<file path="src/rtl/fp_gt.sv">
// Registered IEEE-754 binary32 comparator: gt/lt/eq/unordered flags with
// optional input register stage and optional denormals-are-zero handling.
module fp_gt #(
  parameter bit IN_REG = 1'b0,
  parameter bit DAZ    = 1'b0
) (
  input  logic        clk,
  input  logic        rst_n,
  input  logic        in_valid,
  input  logic [31:0] f1,
  input  logic [31:0] f2,
  output logic        out,
  output logic        lt,
  output logic        eq,
  output logic        unordered,
  output logic        out_valid
);

  logic [31:0] w_a;
  logic [31:0] w_b;
  logic        w_valid;

  generate
    if (IN_REG) begin : g_inReg
      logic [31:0] r_a;
      logic [31:0] r_b;
      logic        r_valid;

      always_ff @(posedge clk or negedge rst_n) begin
        if (!rst_n) begin
          r_a     <= '0;
          r_b     <= '0;
          r_valid <= 1'b0;
        end else begin
          r_a     <= f1;
          r_b     <= f2;
          r_valid <= in_valid;
        end
      end

      assign w_a     = r_a;
      assign w_b     = r_b;
      assign w_valid = r_valid;
    end else begin : g_noInReg
      assign w_a     = f1;
      assign w_b     = f2;
      assign w_valid = in_valid;
    end
  endgenerate

  logic w_nanA;
  logic w_nanB;
  logic w_zeroA;
  logic w_zeroB;
  logic w_magGt;
  logic w_magEq;

  // With DAZ a subnormal counts as a signed zero, so the zero class absorbs any mantissa.
  assign w_nanA  = (&w_a[30:23]) && (|w_a[22:0]);
  assign w_nanB  = (&w_b[30:23]) && (|w_b[22:0]);
  assign w_zeroA = (w_a[30:23] == 8'h00) && (DAZ || (w_a[22:0] == 23'h0));
  assign w_zeroB = (w_b[30:23] == 8'h00) && (DAZ || (w_b[22:0] == 23'h0));

  // A flushed subnormal is still smaller in raw bits than any normal, so masking keeps compares exact.
  logic [30:0] w_magA;
  logic [30:0] w_magB;
  assign w_magA  = w_zeroA ? 31'h0 : w_a[30:0];
  assign w_magB  = w_zeroB ? 31'h0 : w_b[30:0];
  assign w_magGt = w_magA > w_magB;
  assign w_magEq = w_magA == w_magB;

  logic w_gt;
  logic w_lt;
  logic w_eq;
  logic w_un;

  always_comb begin
    w_gt = 1'b0;
    w_lt = 1'b0;
    w_eq = 1'b0;
    w_un = 1'b0;
    if (w_nanA || w_nanB) begin
      w_un = 1'b1;
    end else if (w_zeroA && w_zeroB) begin
      w_eq = 1'b1;
    end else if (w_a[31] != w_b[31]) begin
      w_gt = ~w_a[31];
      w_lt = w_a[31];
    end else if (w_magEq) begin
      w_eq = 1'b1;
    end else if (w_magGt ^ w_a[31]) begin
      w_gt = 1'b1;
    end else begin
      w_lt = 1'b1;
    end
  end

  logic r_gt;
  logic r_lt;
  logic r_eq;
  logic r_un;
  logic r_valid;

  always_ff @(posedge clk or negedge rst_n) begin
    if (!rst_n) begin
      r_gt    <= 1'b0;
      r_lt    <= 1'b0;
      r_eq    <= 1'b0;
      r_un    <= 1'b0;
      r_valid <= 1'b0;
    end else begin
      r_gt    <= w_gt;
      r_lt    <= w_lt;
      r_eq    <= w_eq;
      r_un    <= w_un;
      r_valid <= w_valid;
    end
  end

  assign out       = r_gt;
  assign lt        = r_lt;
  assign eq        = r_eq;
  assign unordered = r_un;
  assign out_valid = r_valid;

endmodule

</file>
<file path="config.mk">
export PLATFORM = asap7
export DESIGN_NAME = fp_gt
export DESIGN_NICKNAME = d
export VERILOG_FILES = /design/src/rtl/fp_gt.sv
export SDC_FILE = /design/constraint.sdc
export NUM_CORES = 1
export LEC_CHECK = 0
export BUFFER_PORTS_ARGS = -buffer_cell BUFx4_ASAP7_75t_R
export CAP_MARGIN = 20
export CORE_MARGIN = 1.5
export CORE_UTILIZATION = 40
export CORNER = TC
export CTS_CLUSTER_SIZE = 14
export DETAILED_ROUTE_END_ITERATION = 10
export PLACE_DENSITY = 0.72
export SYNTH_ARGS = -nofsm -noshare
export SYNTH_HDL_FRONTEND = slang
export SYNTH_SLANG_ARGS = --single-unit
export TNS_END_PERCENT = 1
</file>
<file path="constraint.sdc">
# times in ps, capacitances in fF
create_clock -name clk -period 370 [get_ports clk]
set_input_delay 37 -clock clk [delete_from_list [all_inputs] [get_ports clk]]
set_output_delay 37 -clock clk [all_outputs]
set_load 3 [all_outputs]
</file>
======== Word level (Yosys, flattened, before mapping) ========
Index checks and enable logic that the tools add are counted.
storage, ports and cells
  bits in registers ....................... 5
  output and inout port bits .............. 5
  logic and storage cells ................. 41
cells by class
  reduce and logical (&&, ||, !) cells .... 14
  eq/ne operators ......................... 2
  bitwise logic cells ..................... 2
  mux-type cells .......................... 17
  $lt $le $gt $ge ......................... 1
operator list
  cell                   number
  2-to-1 mux 31 bit      2
  logical NOT 23 bit     2
  OR reduction 23 bit    2
  equality test 31 bit   1
  > comparator 31 bit    1
  logical NOT 8 bit      2
  AND reduction 8 bit    2
  2-to-1 mux 1 bit       15
  logical AND 1 bit      5
  logical OR 1 bit       1
  inequality test 1 bit  1
  inverter 1 bit         1
  XOR 1 bit              1

======== Depth between registers and ports, before layout ========
Gate-level depths: netlist of the first run.
  depth in word-level cells ............... 10
  gate-level depth with buffers ........... 8

======== Least setup slack after synthesis of the first run ========
OpenSTA, ideal clock, no wires.
  kind .................................... input -> register
  start ................................... input port f2[10]
  end ..................................... register r_eq, in the netlist eq
  required time ........................... 350.1 ps
  buffers on the path ..................... 0
  stages on the path ...................... 7
  arrival ................................. 270.4 ps
  path slack .............................. 79.7 ps
  library setup time ...................... 19.9 ps
  path through ............................ OR4x1 > OR5x1 > OR5x1 > OR3x1 > OR4x1 > OA31x2 > NOR2x1
on the way
  cells in the longest elaborated chain, start to end .. 8
  elaborated cells between the ends (all ways) .. 12
  classes of those cells .................. eq/ne: 1; mux: 5; reduce/logical: 6
ends and longest elaborated chain
  what                  line  text
  start, declared       11    input logic [31:0] f2,
  logical NOT 23 bit    62    assign w_zeroB = (w_b[30:23] == 8'h00) && (DAZ || (w_b[22:0] == 23'h0));
  logical AND 1 bit     62
  2-to-1 mux 31 bit     68    assign w_magB = w_zeroB ? 31'h0 : w_b[30:0];
  equality test 31 bit  70    assign w_magEq = w_magA == w_magB;
  2-to-1 mux 1 bit      89    end else if (w_magEq) begin
  2-to-1 mux 1 bit      86    end else if (w_a[31] != w_b[31]) begin
  2-to-1 mux 1 bit      84    end else if (w_zeroA && w_zeroB) begin
  2-to-1 mux 1 bit *    82    if (w_nanA || w_nanB) begin
  named net w_eq        74    logic w_eq;
  end signal, assigned  114   r_eq <= w_eq;
  end, declared         100   logic r_eq;
The timed path passes the listed nets; every way through them passes the cells marked *.

======== Worst setup path after layout of the first run ========
Ends and elaborated chain as after synthesis.

==> flow_metrics.tcl, run 1 <==
set metrics [dict create \
    status "completed" \
    nNetsFinal 328 \
    cts_max_path_buffers 2 \
    path_buf_inv 1 \
    leakagePower_nw 23.03 \
    fin_crit_sh_pct 78.30 \
    maxCapViolCount 0 \
    power_frac_clock_pct 17.3 \
    p_int_w 0.00006528 \
    cts.clk_slew.worst_paths_ps 12 \
    syn_area_um2 19.92 \
    most-common-layout-cells "71 x BUFx4, 37 x INVx1, 20 x XNOR2x2" \
    finalInstanceArea_um2 29.16 \
    hold_viol_final 0 \
    min_path_type "in2reg" \
    yosys_warnings 1 \
    arrival_ps 307 \
    core_area_um2 47.39 \
    fp.dieH_um 10.06 \
    cp_slowest_cell "OR5x1" \
    synthCells 180 \
    final_layout_size_suffix_gt1_share_pct 52.31 \
    area_growth_pct 46.41 \
    yosys.area.top_type_share_pct 16.11 \
    dr.first_iter.drc_count 6 \
    worstSetupPathType "in2reg" \
    p_sw_w 0.00003401 \
    total_power_w 0.00009931 \
    syn_avg_cell_area_um2 0.1106 \
    row_count 25 \
    p_seq_share_pct 13.1 \
    critPathTopFamily "simple AND/OR/NAND/NOR gates" \
    grt_max_degree 7 \
    synth_seq_cells 5 \
    hpwl_um 471.7 \
    viasPerCell 6.142 \
    synth_cell_types 32 \
    fin_hold_ws_ps 9.931 \
    grtUsageTotal_pct 6.156 \
    slew_headroom_pct 88.70 \
    vias 1904 \
    synthArstFlopShare_pct 100.0 \
    start_util_pct 42.03 \
    critPathRequiredTime_ps 387 \
    start_kind "primary input" \
    grt_pass1_wl_um 817 \
    synth_top_cell_by_area "XNOR2x2" \
    grt_pass1_vias 1937 \
    final_antenna_net_count 0 \
    combPwrFrac_pct 69.6 \
    utilization_pct 61.54 \
    sw_frac_of_total_pct 34.24 \
    mostFrequentLayoutCell "BUFx4" \
    synth_area_leaders "XNOR2x2 16%, DFFASRHQNx1 9.5%, INVx1 8.1%, XOR2x2 6.4%, OR4x1 5.1%" \
    crit_path_end_kind "flip-flop" \
    die_w_um 10.06 \
    port_buffers 71 \
    wirelength_um 510 \
    cts_resized 0 \
    period_minus_slack_ps 289.7 \
    fmax_mhz 3452 \
    avgRoutedWirePerCell_um 1.645 \
    max_slew.worst_pin.slew_ps 36.17 \
    place_area_um2 28.80 \
    tns_ps 0 \
    drv_slew 0 \
    grt_overflow_total 0 \
    root_buffer "BUFx2" \
    gp_congestion 0.5219 \
    cts_made_buffers 3 \
    post-cts-setup-buffers 0 \
    drc 0 \
    pin_count 72 \
    synth-main-ff-cell "DFFASRHQNx1" \
    crit_chain "BUFx4 -> OR4x1 -> OR5x1 -> OR5x1 -> OR3x1 -> OR4x1 -> OA31x2 -> NOR2x1" \
    antenna_cells 0 \
    ctsHoldBuffers 1 \
    cts_tree "done" \
    cp_max_fo 3 \
    max_stage_delay_ps 47 \
    ir_drop_mv 0.5630 \
    yosysSeqAreaShare_pct 9.517 \
    cts.htree.levels 1 \
    die-area_um2 101.1 \
    setup_viol_count_final 0 \
    p_per_area_nw_per_um2 3406 \
    cts_sinks 5 \
    dr.pass1.iters 2 \
    rsz0062_at_grt "false" \
]
-- logic make-up (layout without fill, tap and decap cells) --
group | after synthesis | after routing | share of synthesized area, %
AO/OA/AOI/OAI | 38 | 38 | 23.94
adder cells (fa/ha/maj) | 5 | 5 | 3.294
XOR/XNOR | 28 | 28 | 22.55
flip-flops | 5 | 5 | 9.517
other | 1 | 5 | 0.2196
buffers and inverters | 37 | 113 | 8.126
AND/OR/NAND/NOR | 66 | 66 | 32.36
-- path summary, 6_finish.rpt --
kind | slack (ps) | cells after the start | endpoint | startpoint
max in group asynchronous | 342 | 2 | lt$_DFF_PN0_ | rst_n
min in group asynchronous | 12 | 2 | unordered$_DFF_PN0_ | rst_n
setup / recovery | 80 | 8 | eq$_DFF_PN0_ | f2[10]
hold / removal | 10 | 1 | out_valid$_DFF_PN0_ | in_valid
-- power by group through the flow --
stage,Clock [W],Combinational (W),Sequential [W]
3_3_place_gp,0,0.0000689,0.0000132
6_report,0.0000172,0.0000691,0.0000130
3_5_place_dp,0,0.0000691,0.0000132
5_1_grt,0.0000180,0.0000723,0.0000131
2_1_floorplan,0,0.0000367,0.0000132
4_1_cts,0.0000173,0.0000694,0.0000130
-- state kept, by name, indices dropped and copies added, names as in the netlist --
| register | count |
|---|---|
| eq | 1 |
| lt | 1 |
| out | 1 |
| out_valid | 1 |
| unordered | 1 |
-- cell type report --
class                           count  area [um^2]
Fill cell                         281        18.23
Multi-Input combinational cell    137        16.36
Timing Repair Buffer               72        7.319
Sequential cell                     5        1.895
Inverter                           37        1.618
Tap cell                           50        1.458
Clock buffer                        4       0.2916
Tie cell                            5       0.2187
-- through the flow --
stage          std cells  worst slack [ps]
2_1_floorplan        184             79.68
3_3_place_gp         305             44.89
3_5_place_dp         305             43.10
4_1_cts              310             80.75
5_1_grt              310             74.48
6_report             310             80.28
-- synth_stat cells (all sizes together), types with 6 or more instances --
| cell | instances |
|---|---|
| OAI21 | 6 |
| XOR2 | 8 |
| NAND2 | 9 |
| NOR2 | 10 |
| AND4 | 8 |
| AND2 | 8 |
| XNOR2 | 20 |
| OR5 | 7 |
| AO21 | 8 |
| INV | 37 |
| OR4 | 11 |
-- layer usage --
| layer | global-route usage, % | part of all wire (%) | vias up | wire, um |
|---|---|---|---|---|
| M2 | 12.11 | 36 | 968 | 184 |
| M4 | 3.626 | 15 | 27 | 76 |
| M7 | 0 | 0 | - | 0 |
| M6 | 0 | 0 | 0 | 0 |
| M5 | 2.419 | 6.3 | 0 | 32 |
| M3 | 11.92 | 42 | 111 | 216 |
| M1 | - | - | 798 | - |
Power figures use the tool's default switching activity.
==> run 2: changes to the inputs <==
--- a/config.mk
+++ b/config.mk
@@ -12,7 +12,7 @@
 export CORNER = TC
 export CTS_CLUSTER_SIZE = 14
 export DETAILED_ROUTE_END_ITERATION = 10
-export PLACE_DENSITY = 0.72
+export PLACE_DENSITY = 0.75
 export SYNTH_ARGS = -nofsm -noshare
 export SYNTH_HDL_FRONTEND = slang
 export SYNTH_SLANG_ARGS = --single-unit
==> constraint.sdc (replaced) <==
# times in ps, capacitances in fF
create_clock -name clk -period 240 [get_ports clk]
set_input_delay 24 -clock clk [delete_from_list [all_inputs] [get_ports clk]]
set_output_delay 24 -clock clk [all_outputs]
set_load 3 [all_outputs]
==> run 2 against run 1 <==
The flow now finishes with violations (setup timing). Critical path depth unchanged. First-iteration DRC count rose to 3.5 times the previous value. Clock-buffer cell count unchanged. Routed wire length rose by 6.7%. Via count rose by 12%. Clock power rose by 52%. Die area is the same. Largest cell class unchanged. Largest power group unchanged. Highest routed layer unchanged.
==> flow_metrics.tcl, run 2 (synthesis gave the netlist of run 1 again) <==
set metrics [dict create \
    final_layout_size_suffix_gt1_share_pct 61.41 \
    setup_viol_count_final 3 \
    rsz0062_at_grt "true" \
    row_count 25 \
    start_kind "primary input" \
    max_slew.worst_pin.slew_ps 37.33 \
    port_buffers 71 \
    grtUsageTotal_pct 6.699 \
    power_frac_clock_pct 15.0 \
    status "complete, but fails checks" \
    critPathRequiredTime_ps 257 \
    slew_headroom_pct 88.33 \
    drv_slew 0 \
    start_util_pct 42.03 \
    dr.first_iter.drc_count 21 \
    p_sw_w 0.00005658 \
    gp_congestion 0.5220 \
    core_area_um2 47.39 \
    sw_frac_of_total_pct 32.53 \
    worstSetupPathType "in2reg" \
    vias 2129 \
    setup_slack_ps -16.56 \
    mostFrequentLayoutCell "BUFx4" \
    drc 0 \
    min_path_type "in2reg" \
    pre_cts_slack_ps -62.47 \
    period_minus_slack_ps 256.6 \
    cts_sinks 5 \
    fp.dieH_um 10.06 \
    wl_m2_um 197 \
    final-seq-area_um2 1.895 \
    arrival_ps 273 \
    grt_max_degree 6 \
    area_growth_pct 71.67 \
    grt_overflow_total 0 \
    whs_path_depth 2 \
    p_int_w 0.0001173 \
    crit_start "f2[13]" \
    violations "setup timing" \
    grt_pass1_vias 2161 \
    pin_count 72 \
    cts.htree.levels 1 \
    hpwl_um 508.3 \
    crit_path_end_kind "flip-flop" \
    antenna_cells 0 \
    avgRoutedWirePerCell_um 1.507 \
    cts.clk_slew.worst_paths_ps 12 \
    root_buffer "BUFx2" \
    p_per_area_nw_per_um2 5087 \
    cts_max_path_buffers 2 \
    fin_crit_sh_pct 106.9 \
    cts_made_buffers 3 \
    wl_m3_um 243 \
    worstHoldStart "in_valid" \
    cp_max_fo 3 \
    fillCellCount 272 \
    multi_input_area_um2 16.53 \
    nNetsFinal 379 \
    hold_viol_final 0 \
    total_power_w 0.0001739 \
    die_w_um 10.06 \
    dr.pass1.iters 2 \
    combPwrFrac_pct 73.5 \
    viasPerCell 5.898 \
    most-common-layout-cells "61 x BUFx4, 48 x BUFx3, 34 x INVx1" \
    final_antenna_net_count 0 \
    die-area_um2 101.1 \
    grt_pass1_wl_um 898 \
    ir_drop_mv 1.074 \
    leakagePower_nw 29.29 \
    p_seq_share_pct 11.5 \
    cts_tree "done" \
    wl_m4_um 70 \
    fmax_mhz 3898 \
    maxCapViolCount 0 \
    wirelength_um 544 \
]
==> run 2: changes by cell type in the layout (fill, tap and decap cells not counted), moves of 2 or more <==
cell | before | now
INVx1 | 37 | 34
INVx2 | 0 | 3
BUFx3 | 0 | 48
BUFx2 | 5 | 7
BUFx6f | 0 | 2
BUFx4f | 0 | 8
BUFx4 | 71 | 61
==> run 2: what timing repair did <==
action                                 CTS  global route
setup buffers                            0             1
resized for setup                       10             7
pin swaps                                7            14
endpoints found under the hold margin    6             0
setup endpoints to repair                3             3
hold buffers                             3             0
==> run 2: final cells by class <==
| cell class | instances | area share [%] |
|---|---|---|
| Multi-Input combinational cell | 137 | 48.36 |
| Timing Repair Buffer | 123 | 35.48 |
| Sequential cell | 5 | 5.544 |
| Inverter | 37 | 4.861 |
| Tap cell | 50 | 4.264 |
| Clock buffer | 4 | 0.8529 |
| Tie cell | 5 | 0.6397 |
==> run 2: per-stage QoR <==
step	cells	hold WS (ps)	util [%]	TNS, ps	cell area (um^2)
final	361	15.21	72.15	-44.67	34.19
after detailed placement	353	23.33	69.75	-185.2	33.05
after floorplan	184	2.837	-	-73.99	20.09
after global routing	361	12.85	72.15	-50.28	34.19
after CTS	360	14.80	71.75	-53.11	34.00
after global placement	353	23.31	69.75	-174.2	33.05
==> run 2: worst paths after layout <==
| check | end | slack (ps) |
|---|---|---|
| min in group asynchronous | out_valid$_DFF_PN0_ | 18 |
| max in group asynchronous | lt$_DFF_PN0_ | 206 |
| worst min-delay path | out_valid$_DFF_PN0_ | 15 |
| worst max-delay path | eq$_DFF_PN0_ | -17 |
==> run 2: critical path, stage by stage <==
cell	delay, ps
BUFx12f	13
OR4x1	40
OR5x1	38
OR5x1	38
OR3x1	36
OR4x1	43
OA31x2	30
NOR2x1	10
==> run 2: per-layer routing <==
metal	part of all wire (%)	global-route usage, %	vias up
M7	0	0	-
M6	0	0	0
M5	6.1	2.502	0
M4	13	3.183	27
M3	45	13.57	129
M2	36	13.28	1073
M1	-	-	900
==> run 2: power groups by stage <==
stage / registers (W) / logic [W] / clock network (W)
floorplan: 0.0000203 / 0.0000566 / 0
global placement: 0.0000203 / 0.000124 / 0
detailed placement: 0.0000204 / 0.000125 / 0
CTS: 0.0000200 / 0.000128 / 0.0000265
global route: 0.0000201 / 0.000133 / 0.0000281
finish: 0.0000200 / 0.000128 / 0.0000261
